$ cat src/rtl/truth_table_capture.sv
// Truth-table capture engine: sweeps all minterms of a 7-input combinational
// function, assembles its truth table and on-set count, and hands both off over valid/ready.
module truth_table_capture #(
    parameter int N_INPUTS      = 7,
    parameter int SETTLE_CYCLES = 1
) (
    input  logic                     clk,
    input  logic                     rst_n,
    input  logic                     start,
    output logic [N_INPUTS-1:0]      x_out,
    input  logic                     f_in,
    output logic                     busy,
    output logic                     tt_valid,
    input  logic                     tt_ready,
    output logic [(2**N_INPUTS)-1:0] tt_data,
    output logic [7:0]               ones_count
);

    // state | meaning
    // IDLE  | waiting for start; last result still on tt_data/ones_count
    // DRIVE | stepping x_out through minterms 0..127, sampling f_in
    // DONE  | result presented with tt_valid, waiting for tt_ready

    localparam int TT_W = 2**N_INPUTS;
    localparam logic [3:0] SETTLE_TC = 4'(SETTLE_CYCLES - 1);

    typedef enum logic [1:0] {
        IDLE  = 2'd0,
        DRIVE = 2'd1,
        DONE  = 2'd2
    } state_t;

    state_t              state, state_d;
    logic [N_INPUTS-1:0] pattern, pattern_d;
    logic [3:0]          settle_cnt, settle_d;
    logic [TT_W-1:0]     acc, acc_d;
    logic [7:0]          run_cnt, run_cnt_d;
    logic [TT_W-1:0]     tt_d;
    logic [7:0]          ones_d;
    logic                settle_last;
    logic                pattern_last;

    assign settle_last  = (settle_cnt == SETTLE_TC);
    assign pattern_last = (pattern == {N_INPUTS{1'b1}});

    always_ff @(posedge clk or negedge rst_n) begin
        if (!rst_n) begin
            state      <= IDLE;
            pattern    <= '0;
            settle_cnt <= '0;
            acc        <= '0;
            run_cnt    <= '0;
            tt_data    <= '0;
            ones_count <= '0;
        end else begin
            state      <= state_d;
            pattern    <= pattern_d;
            settle_cnt <= settle_d;
            acc        <= acc_d;
            run_cnt    <= run_cnt_d;
            tt_data    <= tt_d;
            ones_count <= ones_d;
        end
    end

    always_comb begin
        state_d   = state;
        pattern_d = pattern;
        settle_d  = settle_cnt;
        acc_d     = acc;
        run_cnt_d = run_cnt;
        tt_d      = tt_data;
        ones_d    = ones_count;

        case (state)
            IDLE: begin
                if (start) begin
                    state_d   = DRIVE;
                    pattern_d = '0;
                    settle_d  = '0;
                    acc_d     = '0;
                    run_cnt_d = '0;
                end
            end
            DRIVE: begin
                if (settle_last) begin
                    settle_d       = '0;
                    acc_d[pattern] = f_in;
                    run_cnt_d      = run_cnt + 8'(f_in);
                    if (pattern_last) begin
                        // final bit is folded in on the same edge that publishes the table
                        state_d   = DONE;
                        pattern_d = '0;
                        tt_d      = acc_d;
                        ones_d    = run_cnt_d;
                    end else begin
                        pattern_d = pattern + 1'b1;
                    end
                end else begin
                    settle_d = settle_cnt + 4'd1;
                end
            end
            DONE: begin
                if (tt_ready) begin
                    state_d = IDLE;
                end
            end
            default: begin
                state_d = IDLE;
            end
        endcase
    end

    assign x_out    = pattern;
    assign busy     = (state == DRIVE);
    assign tt_valid = (state == DONE);

endmodule

$ cat config.mk
export PLATFORM = asap7
export DESIGN_NAME = truth_table_capture
export DESIGN_NICKNAME = d
export VERILOG_FILES = /design/src/rtl/truth_table_capture.sv
export SDC_FILE = /design/constraint.sdc
export NUM_CORES = 1
export LEC_CHECK = 0
export BUFFER_PORTS_ARGS = -buffer_cell BUFx4_ASAP7_75t_R
export CAP_MARGIN = 20
export CELL_PAD_IN_SITES_DETAIL_PLACEMENT = 1
export CELL_PAD_IN_SITES_GLOBAL_PLACEMENT = 1
export CORE_MARGIN = 0.75
export CORE_UTILIZATION = 35
export CORNER = BC
export CTS_BUF_LIST = BUFx8_ASAP7_75t_R
export CTS_CLUSTER_DIAMETER = 50
export DETAILED_ROUTE_END_ITERATION = 10
export PLACE_DENSITY_LB_ADDON = 0.2
export SYNTH_ARGS = -nofsm -noshare
export SYNTH_HDL_FRONTEND = slang
export SYNTH_SLANG_ARGS = --single-unit
$ cat constraint.sdc
# times in ps, capacitances in fF
create_clock -name clk -period 360 [get_ports clk]
set_clock_uncertainty 10 [all_clocks]
set_input_delay 36 -clock clk [delete_from_list [all_inputs] [get_ports clk]]
set_output_delay 36 -clock clk [all_outputs]
set_load 2 [all_outputs]
==> impl_metrics.yaml, run 1 <==
detailed_routing:
  dr.max_layer_used: "M5"
  m3_length_mm: 2.89
  drc_errors: 0
  initialDrtViolationCount: 409
  avgViaCountPerCell: 7.56
  drt_wl_total_mm: 5.87
  antenna_violating_nets_post_route: 0
  routed-wl-m4_um: 460
  route.detailed.wl_per_inst_um: 2.60
  first_pass_iters: 4
  via_count: 17064
  wl_m2_mm: 2.38
sta:
  timing.final.hold_violations: 0
  totalNegativeSetupSlack_ps: 0
  rsz0062_at_grt: "false"
  worstMarginPinSlew_ps: 196
  final_period_minus_worst_setup_slack_ps: 308
  timing.hold.ws_ps: 5.85
  setup-violations-final: 0
  maxSlewHeadroom: 0.387
  drv_slew: 0
  maxClockFrequency_mhz: 3250
  layout_worst_path_cycle_share: 0.855
  final.setup.worst_slack_ps: 52.4
logic_synthesis:
  synth_top_flop_cell: "DFFASRHQNx1_ASAP7_75t_R"
  post_synth.cell_area_avg_um2: 0.140
  yosys_register_bits: 284
  synthDominantAreaCellType: "DFFASRHQNx1_ASAP7_75t_R"
  synth-async-reset-ratio: 1.00
  post_synth_num_cell_types: 40
  synth_warnings: 1
  synth_area_um2: 230
  synth.top_cell.area_share: 0.469
  synth_sequential_area_ratio: 0.469
  post_synth_main_area_contributors: "DFFASRHQNx1_ASAP7_75t_R 47%, AO21x1_ASAP7_75t_R 9.8%, AOI21x1_ASAP7_75t_R 6.6%"
  number_of_cells_produced_by_synthesis: 1640
power:
  power.clock.fraction: 0.341
  net-switching-power_mw: 1.24
  switching_fraction: 0.395
  power_report.internal_total_mw: 1.90
  power_per_cell_area_mw_per_mm2: 11900
  maximum_ir_drop_on_the_vdd_rail_uv: 6240
  power_frac_seq: 0.294
  static-leakage-power_nw: 158
  power.share.combinational: 0.365
  report.power.total_mw: 3.14
layout:
  stdcell_area_um2: 263
  num_antenna_cells: 0
  layout_commonest_cell: "INVx1_ASAP7_75t_R"
  multi_input_area_um2: 94.1
  fillerInstances: 4036
  final_cells: 2257
  regArea_um2: 108
  design.final.nets: 2001
  most_used_cells_in_the_layout_excluding_fill_and_tap_cells: "291 x INVx1_ASAP7_75t_R, 284 x DFFASRHQNx1_ASAP7_75t_R, 284 x TIEHIx1_ASAP7_75t_R"
  post_route_cells_drive_above_1_share: 0.259
  postLayoutCoreUtil: 0.405
  area_growth_syn_to_layout_pct: 14.7
place:
  preCtsSetupSlack_ps: 61.5
  place.gp.congestion: 0.543
  place_area_um2: 254
  numPlacedInstances: 2186
  place_hpwl_mm: 3.64
  io_buffers: 149
worst_hold_path:
  whs_path_depth: 5
  hold_crit_class: "in2reg"
worst_setup_path:
  start_kind: "flop"
  critPathCaptureType: "flop"
  worst_ep_arrival_time_ps: 344
  critPathKind: "reg2reg"
  worst-endpoint-required_ps: 397
  crit-reg2reg-launch: "x_out[6]$_DFFE_PN0P_"
  critPathLaunch: "x_out[6]$_DFFE_PN0P_"
  crit_path_capture: "tt_data[29]$_DFFE_PN0P_"
  timing.critical_path.slowest_cell_delay_ps: 68
  worst-r2r-setup-slack_ps: 52
  reg2regPathDepth: 6
  worst_path_max_delay_cell: "DFFASRHQNx1_ASAP7_75t_R"
  critical_path.max_fanout: 61
  r2r-end: "tt_data[29]$_DFFE_PN0P_"
  crit_chain: "NOR2x1 > AND2x2 > AND3x4 > BUFx3 > OA211x2 > AOI21x1"
run:
  cap_violations: 0
cts:
  h-tree-depth: 2
  tritoncts: "done"
  number_of_buffers_created_by_cts: 37
  cts_setup_buffers: 0
  clock-root-buffer: "BUFx8_ASAP7_75t_R"
  insertion_delay_ps: 64
  cts_buffer_depth: 3
  clk_pin_slew_worst_paths_ps: 11
  tritoncts_sinks: 284
floorplan:
  die-area_um2: 735
  die_x_um: 27.1
  initial_core_utilization: 0.354
  core_area_um2: 650
  fp.dieH_um: 27.1
  core.rowCount: 94
  num_io_pins: 150
global_routing:
  grt_first_pass_wirelength_mm: 8.94
  global_route.overflow_total: 0
  grt_usage: 0.0952
  grt_start_max_net_pins: 96
  via_count_of_the_first_global_routing_pass: 15824
status:
  status: "completed"
## state kept, by name, indices dropped and copies added, names as in the netlist
signal,flops
tt_data,128
ones_count,8
acc,127
state,2
run_cnt,8
x_out,7
settle_cnt,4
## area by class of cell
type / instances / area share
tie: 284 / 0.0472
clock inverter: 15 / 0.00266
sequential: 284 / 0.409
timing repair buffer: 201 / 0.0781
inverter: 283 / 0.0473
multi-input combinational: 905 / 0.357
clock buffer: 49 / 0.0325
tap: 236 / 0.0261
## power by group through the flow
stage | logic [mW] | clock network (mW) | registers [mW]
detailed placement | 1.14 | 0 | 0.941
finish | 1.14 | 1.07 | 0.922
global route | 1.20 | 1.13 | 0.924
CTS | 1.14 | 1.09 | 0.922
floorplan | 1.11 | 0 | 0.917
global placement | 1.13 | 0 | 0.939
## worst max-delay path: cells and delay by family, from the launching register on
family | cells | cell delay [ps]
buffers and inverters | 1 | 36
AOI/OAI and AO/OA | 2 | 46
DFF | 1 | 68
and+or+nand+nor | 3 | 110
## cells in the mapped netlist, types with 6 or more instances
cell type                  n
AO32x2_ASAP7_75t_R        99
AO32x1_ASAP7_75t_R        29
OA21x2_ASAP7_75t_R        21
BUFx6f_ASAP7_75t_R         6
DFFASRHQNx1_ASAP7_75t_R  284
BUFx3_ASAP7_75t_R         31
NOR2x1_ASAP7_75t_R        15
AO21x1_ASAP7_75t_R       258
INVx1_ASAP7_75t_R        278
OA211x2_ASAP7_75t_R      115
NAND2x1_ASAP7_75t_R      131
BUFx4f_ASAP7_75t_R         6
BUFx2_ASAP7_75t_R        113
AND4x1_ASAP7_75t_R         9
AND2x2_ASAP7_75t_R        13
OAI21x1_ASAP7_75t_R        8
AND3x1_ASAP7_75t_R        29
AOI21x1_ASAP7_75t_R      129
BUFx12f_ASAP7_75t_R       11
OR3x1_ASAP7_75t_R         20
## repair_timing
action                                  CTS  global route
endpoints found under the hold margin    88             0
resized for setup                         0             0
hold buffers                              7             0
endpoints found under the setup margin    0             0
## logic make-up (layout without fill, tap and decap cells)
kind of cell	after synthesis	after routing	synth area share
flip-flops	284	284	0.469
XOR/XNOR	8	8	0.00565
buffers and inverters	450	548	0.121
AO/OA/AOI/OAI	663	663	0.310
AND/OR/NAND/NOR	234	234	0.0943
other	1	284	0.000190
## layer usage
metal | global-route usage | vias up
M1 | - | 6047
M2 | 0.232 | 10034
M3 | 0.193 | 833
M4 | 0.0227 | 150
M5 | 0.0171 | 0
M6 | 0 | 0
M7 | 0 | -
## worst min path at each step
stage | from | end | slack [ps]
2_1_floorplan | rst_n | acc[0]$_DFFE_PN0P_ | 9
3_3_place_gp | tt_data[126]$_DFFE_PN0P_ | tt_data[126]$_DFFE_PN0P_ | 29
3_5_place_dp | tt_data[12]$_DFFE_PN0P_ | tt_data[12]$_DFFE_PN0P_ | 29
4_1_cts | tt_ready | state[1]$_DFFE_PN0P_ | 0.4
5_1_grt | tt_ready | state[1]$_DFFE_PN0P_ | 1
6_report | tt_ready | state[1]$_DFFE_PN0P_ | 6
Note: power is estimated with default switching activity, not from simulation.
==> inputs of run 2 (changes only) <==
BUFFER_PORTS_ARGS = not set   (was -buffer_cell BUFx4_ASAP7_75t_R)
CTS_BUF_LIST = BUFx2_ASAP7_75t_R BUFx4_ASAP7_75t_R BUFx8_ASAP7_75t_R   (was BUFx8_ASAP7_75t_R)
DONT_BUFFER_PORTS = 1   (was not set)
==> impl_metrics.yaml, run 2 (synthesis results as in run 1) <==
sta:
  worstMarginPinSlew_ps: 183
  drv_slew: 0
  rsz0062_at_grt: "false"
  maxSlewHeadroom: 0.430
  maxClockFrequency_mhz: 3230
  setup-violations-final: 0
  timing.hold.ws_ps: -1.91
  timing.final.hold_violations: 1
  final_period_minus_worst_setup_slack_ps: 310
  totalNegativeSetupSlack_ps: 0
  layout_worst_path_cycle_share: 0.861
floorplan:
  num_io_pins: 150
  initial_core_utilization: 0.354
  die_x_um: 27.1
  die-area_um2: 735
  core_area_um2: 650
  fp.dieH_um: 27.1
  core.rowCount: 94
detailed_routing:
  routed-wl-m4_um: 439
  dr.max_layer_used: "M5"
  wl_m2_mm: 2.43
  drt_wl_total_mm: 5.82
  first_pass_iters: 4
  route.detailed.wl_per_inst_um: 2.77
  antenna_violating_nets_post_route: 0
  avgViaCountPerCell: 7.77
  m3_length_mm: 2.82
  via_count: 16350
  drc_errors: 0
  initialDrtViolationCount: 367
status:
  status: "finished with violations"
  failed_checks: "hold timing"
layout:
  biggestRegsByFlops: "tt_data x128, acc x127"
  area_growth_syn_to_layout_pct: 8.28
  most_used_cells_in_the_layout_excluding_fill_and_tap_cells: "284 x DFFASRHQNx1_ASAP7_75t_R, 284 x TIEHIx1_ASAP7_75t_R, 278 x INVx1_ASAP7_75t_R"
  num_antenna_cells: 0
  largest-register: "tt_data"
  design.final.nets: 1855
  post_route_cells_drive_above_1_share: 0.206
  max_ffs_per_register: 128
  final_cells: 2104
power:
  maximum_ir_drop_on_the_vdd_rail_uv: 4290
  static-leakage-power_nw: 133
  power_per_cell_area_mw_per_mm2: 12500
  report.power.total_mw: 3.11
worst_setup_path:
  worst-endpoint-required_ps: 397
  crit-reg2reg-launch: "x_out[3]$_DFFE_PN0P_"
  start_kind: "flop"
  critical_path.max_fanout: 56
  reg2regPathDepth: 6
  critPathCaptureType: "flop"
  worst_ep_arrival_time_ps: 347
  critPathLaunch: "x_out[3]$_DFFE_PN0P_"
  critPathKind: "reg2reg"
place:
  place.gp.congestion: 0.539
  io_buffers: 0
  numPlacedInstances: 2032
  place_hpwl_mm: 3.49
global_routing:
  grt_first_pass_wirelength_mm: 8.75
  grt_usage: 0.0936
  via_count_of_the_first_global_routing_pass: 15067
  grt_start_max_net_pins: 186
  global_route.overflow_total: 0
cts:
  number_of_buffers_created_by_cts: 37
  tritoncts: "done"
  tritoncts_sinks: 284
  cts_buffer_depth: 3
  insertion_delay_ps: 63
  clock-root-buffer: "BUFx8_ASAP7_75t_R"
  clk_pin_slew_worst_paths_ps: 12
  h-tree-depth: 2
run:
  cap_violations: 0
worst_hold_path:
  hold_crit_class: "in2async"
-- run 2: cell type report --
cell class              count  area [um2]
inverters                 283        12.5
clock inverters             2       0.379
repair buffers             55        6.28
tie cells                 284        12.4
flip-flops and latches    284         108
fillers                  3863         401
well taps                 236        6.88
multi-input cells         905        94.1
clock buffers              55        8.50
-- run 2: where the power goes --
part | switching (mW) | internal, mW | total (mW)
registers | 0.0562 | 0.869 | 0.925
logic | 0.736 | 0.413 | 1.15
clock network | 0.440 | 0.592 | 1.03
total | 1.23 | 1.87 | 3.11
-- run 2: metrics by stage --
stage / utilization / setup WS (ps) / instance area (um2)
2_1_floorplan: - / 131 / 242
6_report: 0.383 / 50.0 / 249
3_3_place_gp: 0.367 / 67.1 / 238
4_1_cts: 0.382 / 58.0 / 248
5_1_grt: 0.383 / 42.0 / 249
3_5_place_dp: 0.367 / 61.5 / 238
-- run 2: critical path, stage by stage (launching register included) --
cell and delay, ps:
DFFASRHQNx1_ASAP7_75t_R 73, NOR2x1_ASAP7_75t_R 22, AND2x2_ASAP7_75t_R 38, AND3x4_ASAP7_75t_R 49
BUFx6f_ASAP7_75t_R 34, OA211x2_ASAP7_75t_R 35, AOI21x1_ASAP7_75t_R 10
-- run 2: what timing repair did --
action,in CTS,in global routing
setup buffers,0,0
endpoints found under the hold margin,128,0
hold buffers,14,0
setup endpoints to repair,0,0
-- run 2: path summary, 6_finish.rpt --
kind                       slack, ps                         to
max                               50    tt_data[88]$_DFFE_PN0P_
min                               -2       acc[116]$_DFFE_PN0P_
max reg2reg                       50    tt_data[88]$_DFFE_PN0P_
min reg2reg                       29   tt_data[108]$_DFFE_PN0P_
max in group asynchronous        244  ones_count[4]$_DFFE_PN0P_
min in group clk                   6       state[0]$_DFFE_PN0P_
-- run 2: metal layers --
layer  global-route usage  up-vias
M7                      0        -
M6                      0        0
M5                 0.0155        0
M4                 0.0264      146
M3                  0.186      747
M2                  0.229     9709
M1                      -     5748
==> inputs of run 3 (changes only) <==
RECOVER_POWER = 50   (was not set)
==> impl_metrics.yaml, run 3 (synthesis results as in run 1) <==
global_routing:
  grt_usage: 0.0936
  grt_first_pass_wirelength_mm: 8.75
  grt_start_max_net_pins: 186
  via_count_of_the_first_global_routing_pass: 15067
  global_route.overflow_total: 0
cts:
  tritoncts_sinks: 284
  cts_setup_buffers: 0
  cts_buffer_depth: 3
  insertion_delay_ps: 63
  number_of_buffers_created_by_cts: 37
  tritoncts: "done"
  clk_pin_slew_worst_paths_ps: 11
  clock-root-buffer: "BUFx8_ASAP7_75t_R"
  h-tree-depth: 2
  cts_hold_buf: 14
worst_setup_path:
  critical_path.max_fanout: 141
  worst-path-buf-inv: 4
  critPathKind: "in2async"
  worst_path_max_delay_cell: "BUFx2_ASAP7_75t_R"
  worst_ep_arrival_time_ps: 404
  timing.critical_path.slowest_cell_delay_ps: 172
  crit_chain: "BUFx2 > BUFx2 > BUFx2 > BUFx2"
  worst-endpoint-required_ps: 443
  start_kind: "input pin"
  path_delay_family: "buffers and inverters"
  critPathCaptureType: "async pin"
  worst_path_most_repeated_cell: "BUFx2_ASAP7_75t_R"
layout:
  postLayoutCoreUtil: 0.382
  area_growth_syn_to_layout_pct: 7.92
  largest-register: "tt_data"
  post_route_cells_drive_above_1_share: 0.206
  biggestRegsByFlops: "tt_data x128, acc x127"
  most_used_cells_in_the_layout_excluding_fill_and_tap_cells: "284 x DFFASRHQNx1_ASAP7_75t_R, 284 x TIEHIx1_ASAP7_75t_R, 278 x INVx1_ASAP7_75t_R"
  stdcell_area_um2: 248
  design.final.nets: 1855
  num_antenna_cells: 0
  max_ffs_per_register: 128
  final_cells: 2104
sta:
  setup-violations-final: 0
  final.setup.worst_slack_ps: 38.7
  timing.hold.ws_ps: 5.53
  maxSlewHeadroom: -0.723
  final_period_minus_worst_setup_slack_ps: 321
  drv_slew: 167
  totalNegativeSetupSlack_ps: 0
  timing.final.hold_violations: 0
  layout_worst_path_cycle_share: 0.892
  rsz0062_at_grt: "false"
  worstMarginPinSlew_ps: 551
  maxClockFrequency_mhz: 3110
power:
  power_per_cell_area_mw_per_mm2: 12500
  static-leakage-power_nw: 132
  report.power.total_mw: 3.11
  maximum_ir_drop_on_the_vdd_rail_uv: 4270
detailed_routing:
  route.detailed.wl_per_inst_um: 2.77
  via_count: 16412
  first_pass_iters: 4
  initialDrtViolationCount: 375
  drt_wl_total_mm: 5.82
  drc_errors: 0
  avgViaCountPerCell: 7.80
  antenna_violating_nets_post_route: 0
floorplan:
  die-area_um2: 735
  initial_core_utilization: 0.354
  core_area_um2: 650
  die_x_um: 27.1
  fp.dieH_um: 27.1
  core.rowCount: 94
  num_io_pins: 150
place:
  place_area_um2: 238
  place.gp.congestion: 0.539
  place_hpwl_mm: 3.49
  numPlacedInstances: 2032
  io_buffers: 0
  preCtsSetupSlack_ps: 61.5
status:
  failed_checks: "capacitance limit, slew limit"
  status: "finished with violations"
worst_hold_path:
  hold_crit_class: "in2reg"
run:
  cap_violations: 1
## run 3: cell types whose count changed in the layout (fill, tap and decap cells not counted)
| cell | change |
|---|---|
| BUFx8_ASAP7_75t_R | -1 |
| BUFx2_ASAP7_75t_R | +3 |
| BUFx24_ASAP7_75t_R | -2 |
## run 3: final cells by class
| class | instances | area [um2] |
|---|---|---|
| multi-input cells | 905 | 94.1 |
| inverters | 283 | 12.5 |
| repair buffers | 55 | 5.45 |
| flip-flops and latches | 284 | 108 |
| clock inverters | 2 | 0.379 |
| well taps | 236 | 6.88 |
| clock buffers | 55 | 8.50 |
| fillers | 3867 | 402 |
| tie cells | 284 | 12.4 |
## run 3: path summary, 6_finish.rpt
kind	slack (ps)	depth (start not counted)	end	from
worst max-delay path	39	4	settle_cnt[3]$_DFFE_PN0P_	rst_n
worst min-delay path	6	4	state[0]$_DFFE_PN0P_	start
worst max register to register	50	6	tt_data[88]$_DFFE_PN0P_	x_out[4]$_DFFE_PN0P_
worst min register to register	29	1	tt_data[108]$_DFFE_PN0P_	tt_data[108]$_DFFE_PN0P_
max in group clk	50	6	tt_data[88]$_DFFE_PN0P_	x_out[4]$_DFFE_PN0P_
min in group asynchronous	22	3	acc[116]$_DFFE_PN0P_	rst_n
## run 3: metal layers
metal  wire length, um  up-vias  global-route usage
M1                   -     5748                   -
M2                2430     9767               0.229
M3                2820      747               0.186
M4                 437      150              0.0264
M5                 130        0              0.0155
M6                   0        0                   0
M7                   0        -                   0
## run 3: worst min-delay path, delay by kind of cell
family,cells,cell delay [ps]
compound gates,1,14
simple gates,1,15
buf+inv,2,25
## run 3: where the power goes
group          switching [mW]  total (mW)  internal (mW)  leakage (nW)
sequential             0.0559       0.928          0.872          31.9
clock                   0.440        1.03          0.592          7.30
combinational           0.736        1.15          0.409          92.7
total                    1.23        3.11           1.87           132
